## src/rtl/spi_mul_frame_engine.sv

```systemverilog
// spi_mul_frame_engine: assembles two operands from rx bytes, shift-add multiplies them, streams the product out
module spi_mul_frame_engine #(
  parameter int OP_BYTES    = 2,
  parameter int TIMEOUT_CYC = 4096
) (
  input  logic       clk,
  input  logic       reset,
  input  logic [7:0] rx_data,
  input  logic       rx_valid,
  output logic [7:0] tx_data,
  output logic       tx_valid,
  input  logic       tx_ready,
  output logic       busy,
  output logic       overrun,
  output logic       frame_err
);
  localparam int OP_W = 8 * OP_BYTES;
  localparam int FB   = 2 * OP_BYTES;
  localparam int PW   = 2 * OP_W;
  localparam int CW   = $clog2(FB) + 1;
  localparam int IW   = $clog2(OP_W) + 1;
  localparam int TW   = $clog2(TIMEOUT_CYC + 1);
  typedef enum logic [1:0] {COLLECT, MULT, SEND} state_t;
  state_t          state;
  logic [CW-1:0]   cnt;
  logic [CW-1:0]   k;
  logic [IW-1:0]   bit_idx;
  logic [TW-1:0]   timer;
  logic [OP_W-1:0] a, b;
  logic [PW-1:0]   acc;
  logic [PW-1:0]   addend;
  logic [CW-1:0]   sel;
  logic [7:0]      pbyte;
  logic            last_rx, timer_hit, last_bit, last_tx;
  // Partial product for the current multiplier bit and the product byte to present next
  always_comb begin
    addend    = a[bit_idx] ? (PW'(b) << bit_idx) : '0;
    sel       = tx_valid ? k + CW'(1) : k;
    pbyte     = 8'(acc >> (8 * (FB - 1 - int'(sel))));
    last_rx   = cnt == CW'(FB - 1);
    timer_hit = timer == TW'(TIMEOUT_CYC - 1);
    last_bit  = bit_idx == IW'(OP_W - 1);
    last_tx   = k == CW'(FB - 1);
  end
  // Frame FSM: collect operand bytes, run the shift-add multiply, then stream the product
  always_ff @(posedge clk) begin
    if (!reset) begin
      state     <= COLLECT;
      cnt       <= '0;
      k         <= '0;
      bit_idx   <= '0;
      timer     <= '0;
      a         <= '0;
      b         <= '0;
      acc       <= '0;
      tx_data   <= '0;
      tx_valid  <= 1'b0;
      busy      <= 1'b0;
      overrun   <= 1'b0;
      frame_err <= 1'b0;
    end else begin
      overrun   <= 1'b0;
      frame_err <= 1'b0;
      case (state)
        COLLECT: begin
          if (rx_valid) begin
            timer <= '0;
            if (cnt < CW'(OP_BYTES)) a <= OP_W'({a, rx_data});
            else b <= OP_W'({b, rx_data});
            cnt <= last_rx ? '0 : cnt + CW'(1);
            if (last_rx) begin
              state   <= MULT;
              busy    <= 1'b1;
              acc     <= '0;
              bit_idx <= '0;
            end
          end else if (cnt != '0) begin
            timer <= timer_hit ? '0 : timer + TW'(1);
            if (timer_hit) begin
              frame_err <= 1'b1;
              cnt       <= '0;
              a         <= '0;
              b         <= '0;
            end
          end
        end
        MULT: begin
          overrun <= rx_valid;
          acc     <= acc + addend;
          bit_idx <= bit_idx + IW'(1);
          if (last_bit) begin
            state <= SEND;
            k     <= '0;
          end
        end
        SEND: begin
          overrun <= rx_valid;
          if (!tx_valid) begin
            tx_valid <= 1'b1;
            tx_data  <= pbyte;
          end else if (tx_ready) begin
            tx_valid <= !last_tx;
            tx_data  <= last_tx ? '0 : pbyte;
            k        <= last_tx ? '0 : k + CW'(1);
            if (last_tx) begin
              state <= COLLECT;
              busy  <= 1'b0;
            end
          end
        end
        default: begin
          state <= COLLECT;
          busy  <= 1'b0;
        end
      endcase
    end
  end
endmodule

```

## config.mk

```make
export PLATFORM = ihp-sg13g2
export DESIGN_NAME = spi_mul_frame_engine
export DESIGN_NICKNAME = d
export VERILOG_FILES = /design/src/rtl/spi_mul_frame_engine.sv
export SDC_FILE = /design/constraint.sdc
export NUM_CORES = 1
export LEC_CHECK = 0
export BUFFER_PORTS_ARGS = -buffer_cell sg13g2_buf_2
export CAP_MARGIN = 20
export CORE_MARGIN = 24
export CORE_UTILIZATION = 53
export CTS_BUF_LIST = sg13g2_buf_4
export CTS_CLUSTER_DIAMETER = 150
export DETAILED_ROUTE_END_ITERATION = 8
export PLACE_DENSITY = 0.71
export RECOVER_POWER = 25
export SLEW_MARGIN = 20
export SYNTH_ARGS = -nofsm -noshare
export SYNTH_HDL_FRONTEND = slang
export SYNTH_SLANG_ARGS = --single-unit
```

## constraint.sdc

```tcl
create_clock -name clk -period 7 [get_ports clk]
set_clock_uncertainty 0.15 [all_clocks]
set_input_delay 0.35 -clock clk [delete_from_list [all_inputs] [get_ports clk]]
set_output_delay 0.35 -clock clk [all_outputs]
set_load 0.05 [all_outputs]
```

## ihp-sg13g2_excerpts/config.mk

```make
# Excerpt of ihp-sg13g2/config.mk
# A value set with ?= is a default, which the design's own settings replace.
export DONT_USE_CELLS += \
sg13g2_lgcp_1 \
sg13g2_sighold \
sg13g2_slgcp_1 \
sg13g2_dfrbp_2
export IO_PLACER_V ?= Metal2
export IO_PLACER_H ?= Metal3
export MIN_ROUTING_LAYER    ?= Metal2
export MAX_ROUTING_LAYER    ?= Metal5
```

## ihp-sg13g2_excerpts/tech.lef

```lef
# Excerpt of ihp-sg13g2/lef/sg13g2_tech.lef
LAYER Metal2
  TYPE ROUTING ;
  DIRECTION VERTICAL ;
  PITCH 0.48 ;
  WIDTH 0.20 ;
END Metal2
LAYER Metal3
  TYPE ROUTING ;
  DIRECTION HORIZONTAL ;
  PITCH 0.42 ;
  WIDTH 0.20 ;
END Metal3
LAYER Metal4
  TYPE ROUTING ;
  DIRECTION VERTICAL ;
  PITCH 0.48 ;
  WIDTH 0.20 ;
END Metal4
LAYER Metal5
  TYPE ROUTING ;
  DIRECTION HORIZONTAL ;
  PITCH 0.42 ;
  WIDTH 0.20 ;
END Metal5
# Excerpt of ihp-sg13g2/lef/sg13g2_stdcell.lef
SITE CoreSite
  CLASS CORE ;
  SIZE 0.48 BY 3.78 ;
END CoreSite
```

## ihp-sg13g2_excerpts/setRC.tcl

```tcl
# Excerpt of ihp-sg13g2/setRC.tcl
# kohm/um and pF/um, for estimates until the routed wires are extracted.
set_layer_rc -layer Metal2 -resistance 2.53519E-03 -capacitance 1.69121E-04
set_layer_rc -layer Metal3 -resistance 1.54329E-03 -capacitance 1.82832E-04
set_layer_rc -layer Metal4 -resistance 6.31424E-04 -capacitance 1.66454E-04
set_layer_rc -layer Metal5 -resistance 6.84051E-04 -capacitance 8.57431E-05
set_wire_rc -signal -resistance 2.07259E-03 -capacitance 1.73072E-04
set_wire_rc -clock -resistance 2.48603E-03 -capacitance 1.44812E-04
```

## ihp-sg13g2_excerpts/cells.lib

```liberty
/* Parts of the Liberty data used for synthesis and timing (excerpt, values as in the source).
   Cells: for some kinds of gate, the type with the most total area after synthesis of the first
   run. It also covers part of the worst setup path after layout of the first run. Delay tables are
   given for some arcs of that path. Of an arc's conditions, only those that set its delay on the
   path are kept. Everything else is left out. */
/* ihp-sg13g2/lib/sg13g2_stdcell_typ_1p20V_25C.lib */
library (sg13g2_stdcell_typ_1p20V_25C) {
  delay_model : table_lookup;
  capacitive_load_unit (1,pf);
  leakage_power_unit : "1pW";
  time_unit : "1ns";
  voltage_unit : "1V";
  nom_temperature : 25;
  nom_voltage : 1.2;
  operating_conditions (sg13g2_stdcell_typ_1p20V_25C) {
    process : 1;
    temperature : 25;
    voltage : 1.2;
  }
  lu_table_template (TIMING_DELAY_7x7ds1) {
    variable_1 : input_net_transition;
    variable_2 : total_output_net_capacitance;
  }
  cell (sg13g2_a21oi_1) {
    area : 9.072;
    cell_leakage_power : 114.477;
    pin (Y) {
      direction : "output";
      function : "!((A1*A2)+B1)";
    }
    pin (A1) {
      direction : "input";
      capacitance : 0.00301392;
      rise_capacitance : 0.00298592;
      fall_capacitance : 0.00304192;
    }
    pin (A2) {
      direction : "input";
      capacitance : 0.00304949;
      rise_capacitance : 0.00309582;
      fall_capacitance : 0.00300316;
    }
    pin (B1) {
      direction : "input";
      capacitance : 0.00287829;
      rise_capacitance : 0.0029488;
      fall_capacitance : 0.00280779;
    }
  }
  cell (sg13g2_a221oi_1) {
    area : 14.5152;
    pin (Y) {
      direction : "output";
      function : "!((A1*A2)+(B1*B2)+C1)";
      timing () {
        related_pin : "A1";
        timing_sense : negative_unate;
        timing_type : combinational;
        when : "(A2 * B1 * !B2 * !C1)";
        cell_rise (TIMING_DELAY_7x7ds1) {
          index_1 ("0.0186, 0.0966, 0.174, 0.3294, 0.6408, 1.263, 2.5074");
          index_2 ("0.001, 0.0234, 0.039, 0.0648, 0.108, 0.18, 0.3");
          values ( \
            "0.10679, 0.30735, 0.444921, 0.671691, 1.05128, 1.68375, 2.7378", \
            "0.135137, 0.3378, 0.475713, 0.703604, 1.08316, 1.71695, 2.77014", \
            "0.154811, 0.360753, 0.498959, 0.72667, 1.1073, 1.73988, 2.79421", \
            "0.183059, 0.401952, 0.541986, 0.770378, 1.15091, 1.784, 2.83895", \
            "0.219355, 0.471195, 0.61993, 0.854234, 1.2376, 1.87153, 2.92674", \
            "0.256057, 0.574737, 0.74316, 0.998888, 1.39894, 2.04265, 3.09675", \
            "0.29415, 0.717137, 0.92849, 1.22462, 1.67253, 2.3567, 3.43885" \
          );
        }
      }
    }
    pin (A1) {
      direction : "input";
      capacitance : 0.00296655;
      rise_capacitance : 0.00294125;
      fall_capacitance : 0.00299185;
    }
    pin (A2) {
      direction : "input";
      capacitance : 0.00300247;
      rise_capacitance : 0.00305076;
      fall_capacitance : 0.00295419;
    }
    pin (B1) {
      direction : "input";
      capacitance : 0.00292453;
      rise_capacitance : 0.00291621;
      fall_capacitance : 0.00293285;
    }
    pin (B2) {
      direction : "input";
      capacitance : 0.00302059;
      rise_capacitance : 0.00308525;
      fall_capacitance : 0.00295594;
    }
    pin (C1) {
      direction : "input";
      capacitance : 0.0028559;
      rise_capacitance : 0.00293337;
      fall_capacitance : 0.00277843;
    }
  }
  cell (sg13g2_dfrbpq_1) {
    area : 48.9888;
    cell_leakage_power : 510.516;
    pin (Q) {
      direction : "output";
      function : "IQ";
    }
    pin (CLK) {
      direction : "input";
      capacitance : 0.00276968;
      rise_capacitance : 0.00296935;
      fall_capacitance : 0.00253673;
    }
    pin (D) {
      direction : "input";
      capacitance : 0.00141962;
      rise_capacitance : 0.00140953;
      fall_capacitance : 0.00142972;
    }
    pin (RESET_B) {
      direction : "input";
      capacitance : 0.00508666;
      rise_capacitance : 0.00509659;
      fall_capacitance : 0.00507838;
    }
    ff (IQ,IQN) {
      clear : "RESET_B'";
      clocked_on : "CLK";
      next_state : "D";
    }
  }
  cell (sg13g2_mux4_1) {
    area : 38.1024;
    cell_leakage_power : 464.975;
    pin (X) {
      direction : "output";
      function : "(A0*(!S0*!S1))+(A1*(S0*!S1))+(A2*(!S0*S1))+(A3*(S0*S1))";
    }
    pin (A0) {
      direction : "input";
      capacitance : 0.0027824;
      rise_capacitance : 0.00282588;
      fall_capacitance : 0.00273892;
    }
    pin (A1) {
      direction : "input";
      capacitance : 0.00275974;
      rise_capacitance : 0.00280055;
      fall_capacitance : 0.00271894;
    }
    pin (A2) {
      direction : "input";
      capacitance : 0.00278105;
      rise_capacitance : 0.0028228;
      fall_capacitance : 0.0027393;
    }
    pin (A3) {
      direction : "input";
      capacitance : 0.00284281;
      rise_capacitance : 0.00288339;
      fall_capacitance : 0.00280222;
    }
    pin (S0) {
      direction : "input";
      capacitance : 0.00824878;
      rise_capacitance : 0.00983066;
      fall_capacitance : 0.0066669;
    }
    pin (S1) {
      direction : "input";
      capacitance : 0.00501805;
      rise_capacitance : 0.0050733;
      fall_capacitance : 0.0049628;
    }
  }
  cell (sg13g2_nand2_1) {
    area : 7.2576;
    cell_leakage_power : 81.2456;
    pin (Y) {
      direction : "output";
      function : "!(A*B)";
    }
    pin (A) {
      direction : "input";
      capacitance : 0.00288593;
      rise_capacitance : 0.00292764;
      fall_capacitance : 0.00284422;
    }
    pin (B) {
      direction : "input";
      capacitance : 0.00297812;
      rise_capacitance : 0.00309603;
      fall_capacitance : 0.0028602;
    }
  }
  cell (sg13g2_nor2_1) {
    area : 7.2576;
    cell_leakage_power : 82.9235;
    pin (Y) {
      direction : "output";
      function : "!(A+B)";
    }
    pin (A) {
      direction : "input";
      capacitance : 0.00304068;
      rise_capacitance : 0.00301218;
      fall_capacitance : 0.00306918;
    }
    pin (B) {
      direction : "input";
      capacitance : 0.00291906;
      rise_capacitance : 0.00299277;
      fall_capacitance : 0.00284534;
    }
  }
  cell (sg13g2_nor4_2) {
    area : 21.7728;
    pin (Y) {
      direction : "output";
      function : "!(A+B+C+D)";
      timing () {
        related_pin : "B";
        timing_sense : negative_unate;
        timing_type : combinational;
        cell_rise (TIMING_DELAY_7x7ds1) {
          index_1 ("0.0186, 0.0966, 0.174, 0.3294, 0.6408, 1.263, 2.5074");
          index_2 ("0.001, 0.0468, 0.078, 0.1296, 0.216, 0.36, 0.6");
          values ( \
            "0.106402, 0.381209, 0.565723, 0.870422, 1.38039, 2.23012, 3.64633", \
            "0.131772, 0.407908, 0.592791, 0.898184, 1.40872, 2.25888, 3.6756", \
            "0.148284, 0.429142, 0.614416, 0.91995, 1.43094, 2.28123, 3.69725", \
            "0.171035, 0.469407, 0.655678, 0.961455, 1.47611, 2.32276, 3.73989", \
            "0.198486, 0.541047, 0.735455, 1.04524, 1.55715, 2.40812, 3.82583", \
            "0.229612, 0.652975, 0.869757, 1.19948, 1.724, 2.5772, 3.99471", \
            "0.283305, 0.82364, 1.08197, 1.45514, 2.02385, 2.90841, 4.33699" \
          );
        }
      }
    }
    pin (A) {
      direction : "input";
      capacitance : 0.00575888;
      rise_capacitance : 0.00569235;
      fall_capacitance : 0.0058254;
    }
    pin (B) {
      direction : "input";
      capacitance : 0.00571716;
      rise_capacitance : 0.00569981;
      fall_capacitance : 0.0057345;
    }
    pin (C) {
      direction : "input";
      capacitance : 0.00567206;
      rise_capacitance : 0.00570015;
      fall_capacitance : 0.00564397;
    }
    pin (D) {
      direction : "input";
      capacitance : 0.00553397;
      rise_capacitance : 0.00571868;
      fall_capacitance : 0.00534926;
    }
  }
  cell (sg13g2_o21ai_1) {
    area : 9.072;
    pin (Y) {
      direction : "output";
      function : "!((A1+A2)*B1)";
      timing () {
        related_pin : "A1";
        timing_sense : negative_unate;
        timing_type : combinational;
        cell_fall (TIMING_DELAY_7x7ds1) {
          index_1 ("0.0186, 0.0966, 0.174, 0.3294, 0.6408, 1.263, 2.5074");
          index_2 ("0.001, 0.0234, 0.039, 0.0648, 0.108, 0.18, 0.3");
          values ( \
            "0.0463427, 0.141384, 0.206096, 0.312835, 0.491527, 0.788969, 1.28459", \
            "0.0732122, 0.176555, 0.241735, 0.348663, 0.527427, 0.824863, 1.32033", \
            "0.089886, 0.206298, 0.274053, 0.382101, 0.560917, 0.858647, 1.35448", \
            "0.11147, 0.254549, 0.329951, 0.444608, 0.626838, 0.925009, 1.42063", \
            "0.137592, 0.328458, 0.419869, 0.550991, 0.749079, 1.05726, 1.55546", \
            "0.166737, 0.433131, 0.552685, 0.716619, 0.949946, 1.29328, 1.81636", \
            "0.199399, 0.565233, 0.732938, 0.954609, 1.25187, 1.66783, 2.264" \
          );
        }
      }
    }
    pin (A1) {
      direction : "input";
      capacitance : 0.00337155;
      rise_capacitance : 0.00346418;
      fall_capacitance : 0.00327892;
    }
    pin (A2) {
      direction : "input";
      capacitance : 0.0033406;
      rise_capacitance : 0.00352754;
      fall_capacitance : 0.00315366;
    }
    pin (B1) {
      direction : "input";
      capacitance : 0.00320963;
      rise_capacitance : 0.00329962;
      fall_capacitance : 0.00311964;
    }
  }
}
```

After elaboration in Yosys (flattened, before gate mapping)
Cells that the tools add are included.

Flip-flop bits (word level): 102. Word-level logic and storage cells: 108.

Order comparisons: 2. Bitwise gates (word level): 4. Add/subtract/negate cells: 6. Shift-type cells: 2. Eq/ne operators: 15. Multiplexer cells: 47. Reductions and logical operators: 19.

Operators by type and width (number): $mux 16 (6); $mux 32 (3); $pmux 32 s2 (1); $mux 13 (3); $add 32x32->32 (1); $shl 16x5->32 (1); $shr 32x32->8 (1); $mux 3 (9); $mux 8 (3); $ne 2x2->1 const B (7); $add 13x1->13 const B (1); $eq 13x12->1 const B (1); $mux 2 (6); $reduce_and 4->1 (3); $reduce_and 6->1 (2); $mux 5 (2); $pmux 5 s2 (1); $mux 1 (9); $reduce_bool 2->1 (4); $add 3x1->3 const B (2); $eq 3x2->1 const B (2); $pmux 2 s3 (1); $pmux 3 s2 (1); $reduce_and 2->1 (3); 17 further kinds (22).

Logic depth before layout (Yosys ltp)
Gate-level depths: netlist of the first run.

Word-level depth: 7. Gate-level depth with buffers: 22.

Least setup slack after synthesis of the first run
OpenSTA, ideal clock, no wires.

Kind: register to register. From: reg bit_idx[1]. To: reg acc[22]. Clock period less this slack: 2.986 ns. Setup time: 0.128 ns. Stages on the path, launching flop included: 23. Buffers on the path: 5. Slack: 4.014 ns. Arrival: 2.708 ns. Path through: dfrbpq_1 > buf_8 > buf_8 > mux2_1 > mux4_1 > buf_1 > nand2_1 > o21ai_1 > a221oi_1 > o21ai_1 > buf_4 > and4_1 > nor4_2 > nand4_1 > buf_4 > a221oi_1 > o21ai_1 > a221oi_1 > o21ai_1 > nand2_2 > xnor2_1 > mux2_1 > o21ai_1.

Cells in the longest elaborated chain, start to end: 5. Elaborated cells between the ends (all ways): 6. Classes of those cells: add/sub (1); shift (1); mux (4).

RTL lines: from (decl) (RTL line 27) `logic [IW-1:0] bit_idx;`; from (signal assigned) (RTL line 90) `bit_idx <= bit_idx + IW'(1);`; $bmux 1 s4 (RTL line 37) `addend = a[bit_idx] ? (PW'(b) << bit_idx) : '0;`; $mux 1 (implied by the code) (RTL line 37); $mux 32 * (RTL line 37); $add 32x32->32 * (RTL line 89) `acc <= acc + addend;`; $pmux 32 s2 * (RTL line 64) `case (state)`; to (signal assigned) (RTL line 89); to (decl) (RTL line 30) `logic [PW-1:0] acc;`.

Every way passes the cells marked *; elsewhere a longest branch is shown, timed or not. The select of a mux whose other input is x is not followed. A chain may end at the register's enable or synchronous reset.

Worst setup path in the final report of the first run
From: reg bit_idx[0]. To: reg acc[22].

Same word-level chain as after synthesis.

Use of the excerpt's cells after synthesis of the first run
Cells by type: dfrbpq_1 (number 102, area of all instances 4996.9 um2); mux4_1 (number 30, area of all instances 1143.1 um2); nor2_1 (number 125, area of all instances 907.2 um2); a21oi_1 (number 86, area of all instances 780.2 um2); nand2_1 (number 94, area of all instances 682.2 um2); o21ai_1 (number 72, area of all instances 653.2 um2); a221oi_1 (number 25, area of all instances 362.9 um2); nor4_2 (number 2, area of all instances 43.5 um2); types not in the excerpt (28) (number 570, area of all instances 5898.0 um2); all cells (number 1106, area of all instances 15467.2 um2).

Worst setup path after layout of the first run, arc by arc
Loads are pin plus wire capacitance. Wire resistance can move a delay away from a plain table lookup.

Kind: register to register. Clock arrival at the launching flip-flop: 0.2990 ns.

Arcs: dfrbpq_1 (arc CLK to Q, transitions rise to rise, input wire delay 0.0000 ns, input slew 0.0492 ns, fanout 6, load capacitance 0.0313 pF, arc delay 0.2584 ns, arrival at the output 0.5574 ns); buf_1 (arc A to X, transitions rise to rise, input wire delay 0.0003 ns, input slew 0.1326 ns, fanout 4, load capacitance 0.0281 pF, arc delay 0.1722 ns, arrival at the output 0.7298 ns); buf_1 (arc A to X, transitions rise to rise, input wire delay 0.0001 ns, input slew 0.1206 ns, fanout 8, load capacitance 0.0329 pF, arc delay 0.1823 ns, arrival at the output 0.9122 ns); buf_1 (arc A to X, transitions rise to rise, input wire delay 0.0003 ns, input slew 0.1399 ns, fanout 8, load capacitance 0.0340 pF, arc delay 0.1908 ns, arrival at the output 1.1032 ns); buf_1 (arc A to X, transitions rise to rise, input wire delay 0.0005 ns, input slew 0.1446 ns, fanout 8, load capacitance 0.0450 pF, arc delay 0.2224 ns, arrival at the output 1.3261 ns); inv_2 (arc A to Y, transitions rise to fall, input wire delay 0.0004 ns, input slew 0.1882 ns, fanout 5, load capacitance 0.0286 pF, arc delay 0.1111 ns, arrival at the output 1.4376 ns); mux2_2 (arc S to X, transitions fall to fall, input wire delay 0.0002 ns, input slew 0.0855 ns, fanout 5, load capacitance 0.0250 pF, arc delay 0.1972 ns, arrival at the output 1.6350 ns); nor2_1 (arc B to Y, transitions fall to rise, input wire delay 0.0006 ns, input slew 0.0697 ns, fanout 2, load capacitance 0.0071 pF, arc delay 0.0889 ns, arrival at the output 1.7245 ns); o21ai_1 (arc A1 to Y, transitions rise to fall, input wire delay 0.0000 ns, input slew 0.0820 ns, fanout 1, load capacitance 0.0037 pF, arc delay 0.0804 ns, arrival at the output 1.8050 ns); a221oi_1 (arc A2 to Y, transitions fall to rise, input wire delay 0.0000 ns, input slew 0.0472 ns, fanout 3, load capacitance 0.0206 pF, arc delay 0.3044 ns, arrival at the output 2.1094 ns); o21ai_1 (arc A1 to Y, transitions rise to fall, input wire delay 0.0004 ns, input slew 0.3121 ns, fanout 5, load capacitance 0.0191 pF, arc delay 0.2219 ns, arrival at the output 2.3317 ns); buf_1 (arc A to X, transitions fall to fall, input wire delay 0.0002 ns, input slew 0.1635 ns, fanout 5, load capacitance 0.0209 pF, arc delay 0.1539 ns, arrival at the output 2.4859 ns); and4_1 (arc C to X, transitions fall to fall, input wire delay 0.0001 ns, input slew 0.0749 ns, fanout 1, load capacitance 0.0068 pF, arc delay 0.1162 ns, arrival at the output 2.6022 ns); nor4_2 (arc B to Y, transitions fall to rise, input wire delay 0.0000 ns, input slew 0.0378 ns, fanout 2, load capacitance 0.0091 pF, arc delay 0.1614 ns, arrival at the output 2.7636 ns); nand4_1 (arc B to Y, transitions rise to fall, input wire delay 0.0001 ns, input slew 0.1351 ns, fanout 6, load capacitance 0.0228 pF, arc delay 0.2910 ns, arrival at the output 3.0547 ns); a221oi_1 (arc A1 to Y, transitions fall to rise, input wire delay 0.0002 ns, input slew 0.2778 ns, fanout 2, load capacitance 0.0132 pF, arc delay 0.2901 ns, arrival at the output 3.3451 ns); o21ai_1 (arc A2 to Y, transitions rise to fall, input wire delay 0.0001 ns, input slew 0.2341 ns, fanout 2, load capacitance 0.0082 pF, arc delay 0.1243 ns, arrival at the output 3.4696 ns); a221oi_1 (arc B2 to Y, transitions fall to rise, input wire delay 0.0000 ns, input slew 0.0810 ns, fanout 3, load capacitance 0.0208 pF, arc delay 0.3079 ns, arrival at the output 3.7775 ns); o21ai_1 (arc A2 to Y, transitions rise to fall, input wire delay 0.0005 ns, input slew 0.3149 ns, fanout 1, load capacitance 0.0068 pF, arc delay 0.1283 ns, arrival at the output 3.9063 ns); nand2_2 (arc B to Y, transitions fall to rise, input wire delay 0.0001 ns, input slew 0.0834 ns, fanout 2, load capacitance 0.0108 pF, arc delay 0.0621 ns, arrival at the output 3.9684 ns); xnor2_1 (arc B to Y, transitions rise to rise, input wire delay 0.0001 ns, input slew 0.0457 ns, fanout 1, load capacitance 0.0057 pF, arc delay 0.0934 ns, arrival at the output 4.0620 ns); mux2_1 (arc S to X, transitions rise to fall, input wire delay 0.0000 ns, input slew 0.0794 ns, fanout 1, load capacitance 0.0040 pF, arc delay 0.1733 ns, arrival at the output 4.2353 ns); o21ai_1 (arc B1 to Y, transitions fall to rise, input wire delay 0.0000 ns, input slew 0.0384 ns, fanout 1, load capacitance 0.0037 pF, arc delay 0.0422 ns, arrival at the output 4.2775 ns).

Arrival: 4.2776 ns. Required time: 7.0372 ns. Slack: 2.7597 ns.

==> results of run 1 <==
## stage by stage
| stage | instances | power (mW) |
|---|---|---|
| after floorplan | 1207 | 0.854 |
| after global placement | 1205 | 0.869 |
| after detailed placement | 1205 | 0.870 |
| after CTS | 1232 | 1.10 |
| after global routing | 1232 | 1.12 |
| final | 1232 | 1.09 |
## power by group
group	switching (mW)	internal (mW)
registers	0.00507	0.794
clock network	0.136	0.0934
logic	0.0398	0.0199
total	0.181	0.907
## how the worst min path moves through the flow
| stage | slack (ns) | end |
|---|---|---|
| 3_3_place_gp | 0.12 | timer[12] |
| 2_1_floorplan | 0.11 | timer[12] |
| 6_report | 0.1 | b[1] |
| 5_1_grt | 0.04 | b[4] |
| 3_5_place_dp | 0.12 | timer[12] |
| 4_1_cts | 0.07 | b[6] |
## registers in the layout, summed over array words and instances, names as in the netlist
register,cells
state,2
tx_valid,1
busy,1
a,16
timer,13
overrun,1
bit_idx,5
frame_err,1
cnt,3
b,16
k,3
acc,32
tx_data,8
## layout make-up
class                           count  area (um^2)
Clock inverter                     10         54.4
Fill cell                        1640        12000
Multi-Input combinational cell    829         9110
Sequential cell                   102         5000
Inverter                           53          292
Tie cell                          102          740
Clock buffer                       17          247
Timing Repair Buffer              119          884
## synthesized netlist by cell type, types with 18 or more instances
cell type	n	area (um^2)
nor3_1	30	272
nor2_1	125	907
nand2b_1	22	200
and2_1	39	354
nor2b_1	25	227
mux4_1	30	1140
inv_1	51	278
mux2_1	40	726
a21o_1	22	279
nand2_1	94	682
dfrbpq_1	102	5000
a22oi_1	63	683
nand3_1	48	435
o21ai_1	72	653
a221oi_1	25	363
buf_1	92	668
a21oi_1	86	780
xor2_1	22	319
xnor2_1	18	261
## routing by layer
metal | vias to the layer above | global-route usage, %
Metal1 | 4121 | -
Metal2 | 3619 | 21.5
Metal3 | 241 | 13.1
Metal4 | 0 | 0.339
Metal5 | - | 0
## kinds of logic (layout without fill, tap and decap cells)
| kind of cell | Yosys count | count (layout) | share of synthesized area (%) |
|---|---|---|---|
| and+or+nand+nor | 449 | 449 | 25.0 |
| AOI/OAI and AO/OA | 269 | 269 | 17.9 |
| buffers and inverters | 174 | 199 | 8.74 |
| DFF | 102 | 102 | 32.3 |
| muxes | 71 | 71 | 12.2 |
| xor gates and xnor gates | 40 | 40 | 3.75 |
| other | 1 | 102 | 0.0469 |
## worst max-delay path: cells and delay by family, from the launching register on
kind / cells / cell delay, ns
mux: 2 / 0.37
buf+inv: 6 / 1.02
xor+xnor: 1 / 0.09
compound gates: 8 / 1.49
flops: 1 / 0.26
simple gates: 5 / 0.72
==> results.toml, run 1 <==
[cts]
clock_latency_ns = 0.31
root_buffer = "buf_4"
cts_resized = 0
clkSinkCount = 102
cts_buffers = 17
cts_tree = "done"
path_clk_slew_ns = 0.07
ctsLongestPathBuffers = 2
htreeDepth = 4
cts_setup_buffers = 0
postCtsHoldBufs = 0

[worst_hold_path]
min_from = "rx_data[1]"
hp-class = "input pin to flip-flop"
hold-path-cell-count = 3

[critical_path]
rr_worst_depth = 22
path_cells = "buf_1, buf_1, buf_1, buf_1, inv_2, mux2_2, nor2_1, o21ai_1, a221oi_1, o21ai_1, buf_1, and4_1, nor4_2, nand4_1, a221oi_1, o21ai_1, a221oi_1, o21ai_1, nand2_2, xnor2_1, mux2_1, o21ai_1"
r2r-start = "bit_idx[0]"
crit_path_start_kind = "flip-flop"
r2r_end = "acc[22]"
startpoint = "bit_idx[0]"
r2r_setup_slack_ns = 2.76
slowest_delay_ns = 0.31
endpoint = "acc[22]"
critical_path_class = "flip-flop to flip-flop"
crit_slowest_cell = "a221oi_1"
cp_max_fo = 8
setup.worst_path.end_class = "flip-flop"
cp.arrival_ns = 4.28
cp_data_required_time_ns = 7.04

[floorplan]
tap_cells = 0
die_h_um = 219
die-area_mm2 = 0.0479
pin_count = 24
core_area_mm2 = 0.0283
die-width_um = 219
start_util_pct = 54.6
rows = 44

[timing]
finalHoldViolCount = 0
fmax_mhz = 236
finalSetupTns_ns = 0
period_minus_slack_ns = 4.24
tightest_slew_ns = 0.425
slew_headroom_pct = 83.1
setup_violations = 0
worst_slack_ns = 2.76
final_max_slew_viol_count = 0
fin_crit_sh_pct = 60.6
drv_fanout = 1
hold_ws_ns = 0.0953
rsz0062_at_grt = "no"

[logic_synthesis]
synth_ff_type = "dfrbpq_1"
ys_ff_latch = 102
yosys_warnings = 1
ys_types = 36
ys_seq_area_share_pct = 32.3
syn_area_mm2 = 0.0155
synthCells = 1106
syn_avg_cell_area_um2 = 14.0

[route]
viasPerCell = 6.48
dr_wl_metal3_mm = 13.2
drt-total-wl_mm = 30.6
vias = 7981
metal2Wirelength_mm = 15.9
ant_nets = 0
drtPass1Iterations = 6
drtIter0Drc = 574
wl_metal4_mm = 1.55
highest_layer = "Metal4"
drc = 0
wl_per_cell_um = 24.9

[final_layout]
nets = 1236
final_area_mm2 = 0.0163
final_common_cell = "nor2_1"
final_util_pct = 57.6
final_cell_mix = "nor2_1, buf_1, dfrbpq_1, tiehi, nand2_1"
syn_to_final_growth_pct = 5.55
drive_above_1_share_pct = 2.84
antenna_cells = 0

[global_routing]
grt_use_total_pct = 8.52
grt_max_degree = 17
grt_pass1_wl_mm = 48.7
grt_pass1_vias = 7768
grt_antenna_before_repair = 0
grt_overflow_total = 0

[run_status]
outcome = "complete, but fails checks"
violations = "max-fanout violations"

[flow_run]
drv_cap = 0

[place]
dp_slack_ns = 2.86
io_buffers = 23
placed_area_mm2 = 0.0160
hpwl_mm = 24.4
place.gp.congestion = 0.496

[power]
leakage_nw = 793
worst_ir_drop_vdd_v = 0.00137
p_per_area_mw_per_mm2 = 66.7
Note: power is estimated with default switching activity, not from simulation.
==> run 2: changes to the inputs <==
clock period = 3.98 ns   (was 7 ns; I/O delays follow)
==> run 2 against run 1 <==
The run still ends with max-fanout violations unresolved. Global-route usage is 0.14 points higher. First-iteration DRC count down 7.3%. Fmax up 16%. Hold slack got worse by 0.040 ns. Sequential share of layout area shrank 0.43 points. Die area unchanged. Worst setup slack got worse by 2.4 ns. Non-clock buffer count is 19 higher. Sequential cell count unchanged. Core utilization increased by 0.83 points. Register-to-register slack got worse by 2.4 ns. Critical path depth is 1 lower. Critical endpoint is now acc[31]. Highest routed layer is now Metal5.
==> results.toml, run 2 (synthesis results as in run 1) <==
[route]
drtIter0Drc = 532
viasPerCell = 6.49
ant_nets = 0
vias = 8113
drt-total-wl_mm = 30.9
drc = 0
drtPass1Iterations = 4
wl_per_cell_um = 24.7

[global_routing]
top_usage_layer = "Metal2"
metal3_usage_pct = 13.2
grt_max_degree = 17
grt_pass1_vias = 7928
grt_antenna_before_repair = 0
grt_use_total_pct = 8.66
grt_pass1_wl_mm = 49.6
metal4_usage_pct = 0.275
gr-usage-metal2_pct = 22.2
grt_overflow_total = 0

[power]
p_per_area_mw_per_mm2 = 116
total_power_mw = 1.91
worst_ir_drop_vdd_v = 0.00219
leakage_nw = 784

[critical_path]
slowest_delay_ns = 0.30
path_delay_family = "compound AO/OA/AOI/OAI gates"
cpMostUsedCell = "o21ai_1"
crit_buf_inv = 5
critical_path_class = "flip-flop to flip-flop"
setup.worst_path.end_class = "flip-flop"
cp_max_fo = 8
cp.arrival_ns = 3.68
crit_path_start_kind = "flip-flop"
path_cells = "buf_2, buf_2, buf_1, buf_1, mux4_1, nand2_1, and3_1, o21ai_1, nand3_1, inv_1, nor4_1, a221oi_1, o21ai_1, nand3b_1, a21o_1, a22oi_1, o21ai_1, mux2_1, and4_1, o21ai_1, a21oi_1"
rr_worst_depth = 21
r2r_end = "acc[31]"
r2r-start = "bit_idx[0]"
cp_data_required_time_ns = 4.01
crit_slowest_cell = "mux4_1"
r2r_setup_slack_ns = 0.33

[timing]
drv_fanout = 1
slew_headroom_pct = 82.5
rsz0062_at_grt = "no"
finalHoldViolCount = 0
worst_slack_ns = 0.326
fin_crit_sh_pct = 91.8
final_max_slew_viol_count = 0
tightest_slew_ns = 0.438
fmax_mhz = 274
setup_violations = 0
period_minus_slack_ns = 3.65
finalSetupTns_ns = 0

[worst_hold_path]
hp-class = "input pin to flip-flop"
hold-path-cell-count = 4
min_from = "tx_ready"
min_to = "k[0]"

[final_layout]
multi_input_area_mm2 = 0.00911
reg_top3 = "acc (32), a (16), b (16)"
n_fill_cell = 1603
syn_to_final_growth_pct = 7.06
register_area_mm2 = 0.00500
final_cell_mix = "nor2_1, buf_1, dfrbpq_1, tiehi, nand2_1"
final_util_pct = 58.4
final_area_mm2 = 0.0166
top_register = "acc"
largest_register_ffs = 32
final_common_cell = "nor2_1"
nets = 1255
drive_above_1_share_pct = 3.04
antenna_cells = 0

[floorplan]
rows = 44
die-width_um = 219
pin_count = 24
core_area_mm2 = 0.0283
tap_cells = 0
die-area_mm2 = 0.0479
start_util_pct = 54.6
die_h_um = 219

[place]
io_buffers = 23
placed_area_mm2 = 0.0161
dp_slack_ns = 0.354
hpwl_mm = 24.9
place.gp.congestion = 0.504

[cts]
clkSinkCount = 102
ctsLongestPathBuffers = 2
htreeDepth = 4
cts_tree = "done"
cts_buffers = 17
root_buffer = "buf_4"
path_clk_slew_ns = 0.05
cts_resized = 0
clock_latency_ns = 0.31

[flow_run]
drv_cap = 0

[run_status]
outcome = "complete, but fails checks"
violations = "max-fanout violations"
-- run 2: cell count changes in the layout (fill, tap and decap cells not counted) --
cell / change
dlygate4sd3_1: +10
buf_1: +6
buf_2: +3
-- run 2: how the worst max path moves through the flow --
stage,start,to,cells past startpoint
after floorplan,bit_idx[1],acc[22],22
after global placement,bit_idx[1],acc[22],19
after detailed placement,bit_idx[1],acc[22],19
after CTS,bit_idx[1],acc[22],19
after global routing,bit_idx[1],acc[22],21
final,bit_idx[0],acc[31],21
-- run 2: area by class of cell --
type                    count  area share (%)
multi-input cells         829            55.0
clock buffers              17            1.49
tie cells                 102            4.47
inverters                  53            1.76
flip-flops and latches    102            30.2
repair buffers            138            6.75
clock inverters            10           0.329
-- run 2: worst reg2reg max path, stage by stage (launching register included) --
cell and delay [ns]:
dfrbpq_1 0.28, buf_2 0.16, buf_2 0.17, buf_1 0.19, buf_1 0.21, mux4_1 0.30
nand2_1 0.07, and3_1 0.14, o21ai_1 0.13, nand3_1 0.12, inv_1 0.09, nor4_1 0.23
a221oi_1 0.15, o21ai_1 0.18, nand3b_1 0.12, a21o_1 0.13, a22oi_1 0.10, o21ai_1 0.16
mux2_1 0.18, and4_1 0.16, o21ai_1 0.06, a21oi_1 0.08
-- run 2: timing repair --
action	CTS	global route
setup buffers	0	2
hold buffers	10	0
hold endpoints to repair	20	0
setup endpoints to repair	0	1
-- run 2: stage by stage --
stage / cells / hold WS, ns
2_1_floorplan: 1207 / 0.105
3_3_place_gp: 1212 / 0.115
3_5_place_dp: 1212 / 0.121
4_1_cts: 1249 / 0.0320
5_1_grt: 1251 / 0.0297
6_report: 1251 / 0.0555
-- run 2: power breakdown --
part | switching (mW) | internal (mW)
sequential | 0.00926 | 1.40
combinational | 0.0707 | 0.0404
clock | 0.232 | 0.164
total | 0.312 | 1.60
-- run 2: layer usage --
metal | up-vias | wire, um
Metal3 | 298 | 13100
Metal4 | 3 | 2120
Metal2 | 3656 | 15700
Metal5 | - | 12
Metal1 | 4156 | -
==> run 3: changes to the inputs <==
CELL_PAD_IN_SITES_DETAIL_PLACEMENT = 1   (was unset)
CELL_PAD_IN_SITES_GLOBAL_PLACEMENT = 2   (was unset)
CORE_UTILIZATION = 42   (was 53)
PLACE_DENSITY = 0.84   (was 0.71)
RECOVER_POWER = 50   (was 25)
==> run 3 against run 2 <==
The run still ends with max-fanout violations unresolved. Power is 1.4% higher. Critical path type unchanged. Worst setup slack worse by 0.032 ns. Die area grew 20%. First-iteration DRC count down 18%. Critical endpoint is now acc[22]. Clock power increased by 6.3%. Routed wire length is 15% higher. Design area barely moved.
==> results.toml, run 3 (synthesis results as in run 1) <==
[run_status]
outcome = "complete, but fails checks"
violations = "max-fanout violations"

[place]
place.gp.congestion = 0.475
hpwl_mm = 28.5
io_buffers = 23
placed_area_mm2 = 0.0161

[critical_path]
setup.worst_path.end_class = "flip-flop"
cp_data_required_time_ns = 4.01
cp.arrival_ns = 3.71
crit_path_start_kind = "flip-flop"
cp_max_fo = 8
critical_path_class = "flip-flop to flip-flop"

[timing]
finalHoldViolCount = 0
fmax_mhz = 271
period_minus_slack_ns = 3.69
drv_fanout = 1
slew_headroom_pct = 81.2
rsz0062_at_grt = "no"
fin_crit_sh_pct = 92.6
tightest_slew_ns = 0.471
finalSetupTns_ns = 0
final_max_slew_viol_count = 0
setup_violations = 0

[final_layout]
final_common_cell = "nor2_1"
n_fill_cell = 2646
syn_to_final_growth_pct = 7.14
antenna_cells = 0
top_register = "acc"
final_util_pct = 45.8
final_area_mm2 = 0.0166
final_cell_mix = "nor2_1, buf_1, tiehi"
reg_top3 = "acc (32), a (16), b (16)"
drive_above_1_share_pct = 3.93
largest_register_ffs = 32
nets = 1250

[cts]
ctsLongestPathBuffers = 2
path_clk_slew_ns = 0.05
clkSinkCount = 102
clock_latency_ns = 0.32
htreeDepth = 4
cts_buffers = 17
root_buffer = "buf_4"
cts_tree = "done"

[global_routing]
grt_overflow_total = 0
grt_max_degree = 17
grt_pass1_vias = 8334
grt_use_total_pct = 8.15
grt_antenna_before_repair = 0
grt_pass1_wl_mm = 55.5

[floorplan]
die-area_mm2 = 0.0576
die-width_um = 240
core_area_mm2 = 0.0362
rows = 50
start_util_pct = 42.7
pin_count = 24
tap_cells = 0
die_h_um = 240

[route]
vias = 8093
drc = 0
drtIter0Drc = 438
ant_nets = 0
wl_per_cell_um = 28.5
drtPass1Iterations = 4
drt-total-wl_mm = 35.5
viasPerCell = 6.50

[flow_run]
drv_cap = 0

[worst_hold_path]
hp-class = "input pin to flip-flop"

[power]
worst_ir_drop_vdd_v = 0.00153
leakage_nw = 1160
p_per_area_mw_per_mm2 = 117
[run 3: changes by cell type in the layout (fill, tap and decap cells not counted), sizes merged]
cell | before | now
buf | 145 | 140
[run 3: worst paths after layout]
kind	startpoint	endpoint	slack, ns	depth (start not counted)
min reg2reg	timer[12]	timer[12]	0.13	2
min	tx_ready	k[0]	0.04	4
max reg2reg	bit_idx[0]	acc[22]	0.29	20
max	bit_idx[0]	acc[22]	0.29	20
[run 3: layout make-up]
type	count	area [um^2]	share of cell area, %
Clock buffer	17	247	1.49
Clock inverter	10	54.4	0.328
Multi-Input combinational cell	829	9140	55.2
Inverter	53	292	1.76
Sequential cell	102	5000	30.2
Timing Repair Buffer	133	1100	6.62
Tie cell	102	740	4.47
[run 3: critical path, cell delays in order (launching register included)]
cell and delay [ns]:
dfrbpq_1 0.30, buf_2 0.18, nor2_1 0.06, a22oi_1 0.22
nor4_2 0.11, or4_1 0.25, a221oi_1 0.33, o21ai_1 0.26
buf_1 0.14, nand4_1 0.05, and3_1 0.15, nand4_1 0.27
a221oi_1 0.27, o21ai_1 0.12, a221oi_1 0.14, buf_2 0.13
o21ai_1 0.08, nand2_2 0.05, xnor2_1 0.09, mux2_1 0.18
o21ai_1 0.04
[run 3: metrics by stage]
step / hold slack, ns / power [mW] / setup slack (ns) / cells
4_1_cts: 0.0267 / 1.96 / 0.0992 / 1244
3_3_place_gp: 0.116 / 1.53 / 0.216 / 1207
5_1_grt: 0.00109 / 2.01 / 0.0151 / 1246
2_1_floorplan: 0.105 / 1.50 / 0.994 / 1207
6_report: 0.0421 / 1.94 / 0.294 / 1246
3_5_place_dp: 0.123 / 1.53 / 0.146 / 1207
[run 3: metal layers]
metal / wire length [um] / GRT usage (%) / part of all wire (%)
Metal2: 19500 / 21.1 / 55
Metal3: 14900 / 12.4 / 42
Metal4: 1120 / 0.0301 / 3.2
Metal5: 0 / 0 / 0
[run 3: where the power goes]
part,switching [mW],internal (mW)
Sequential,0.00978,1.39
Clock,0.256,0.164
Combinational,0.0735,0.0404
Total,0.340,1.60
[run 3: repair_timing]
action / CTS / global route
resized for setup: 0 / 7
setup buffers: 0 / 2
setup endpoints to repair: 0 / 9
hold buffers: 10 / 0
endpoints found under the hold margin: 20 / 0
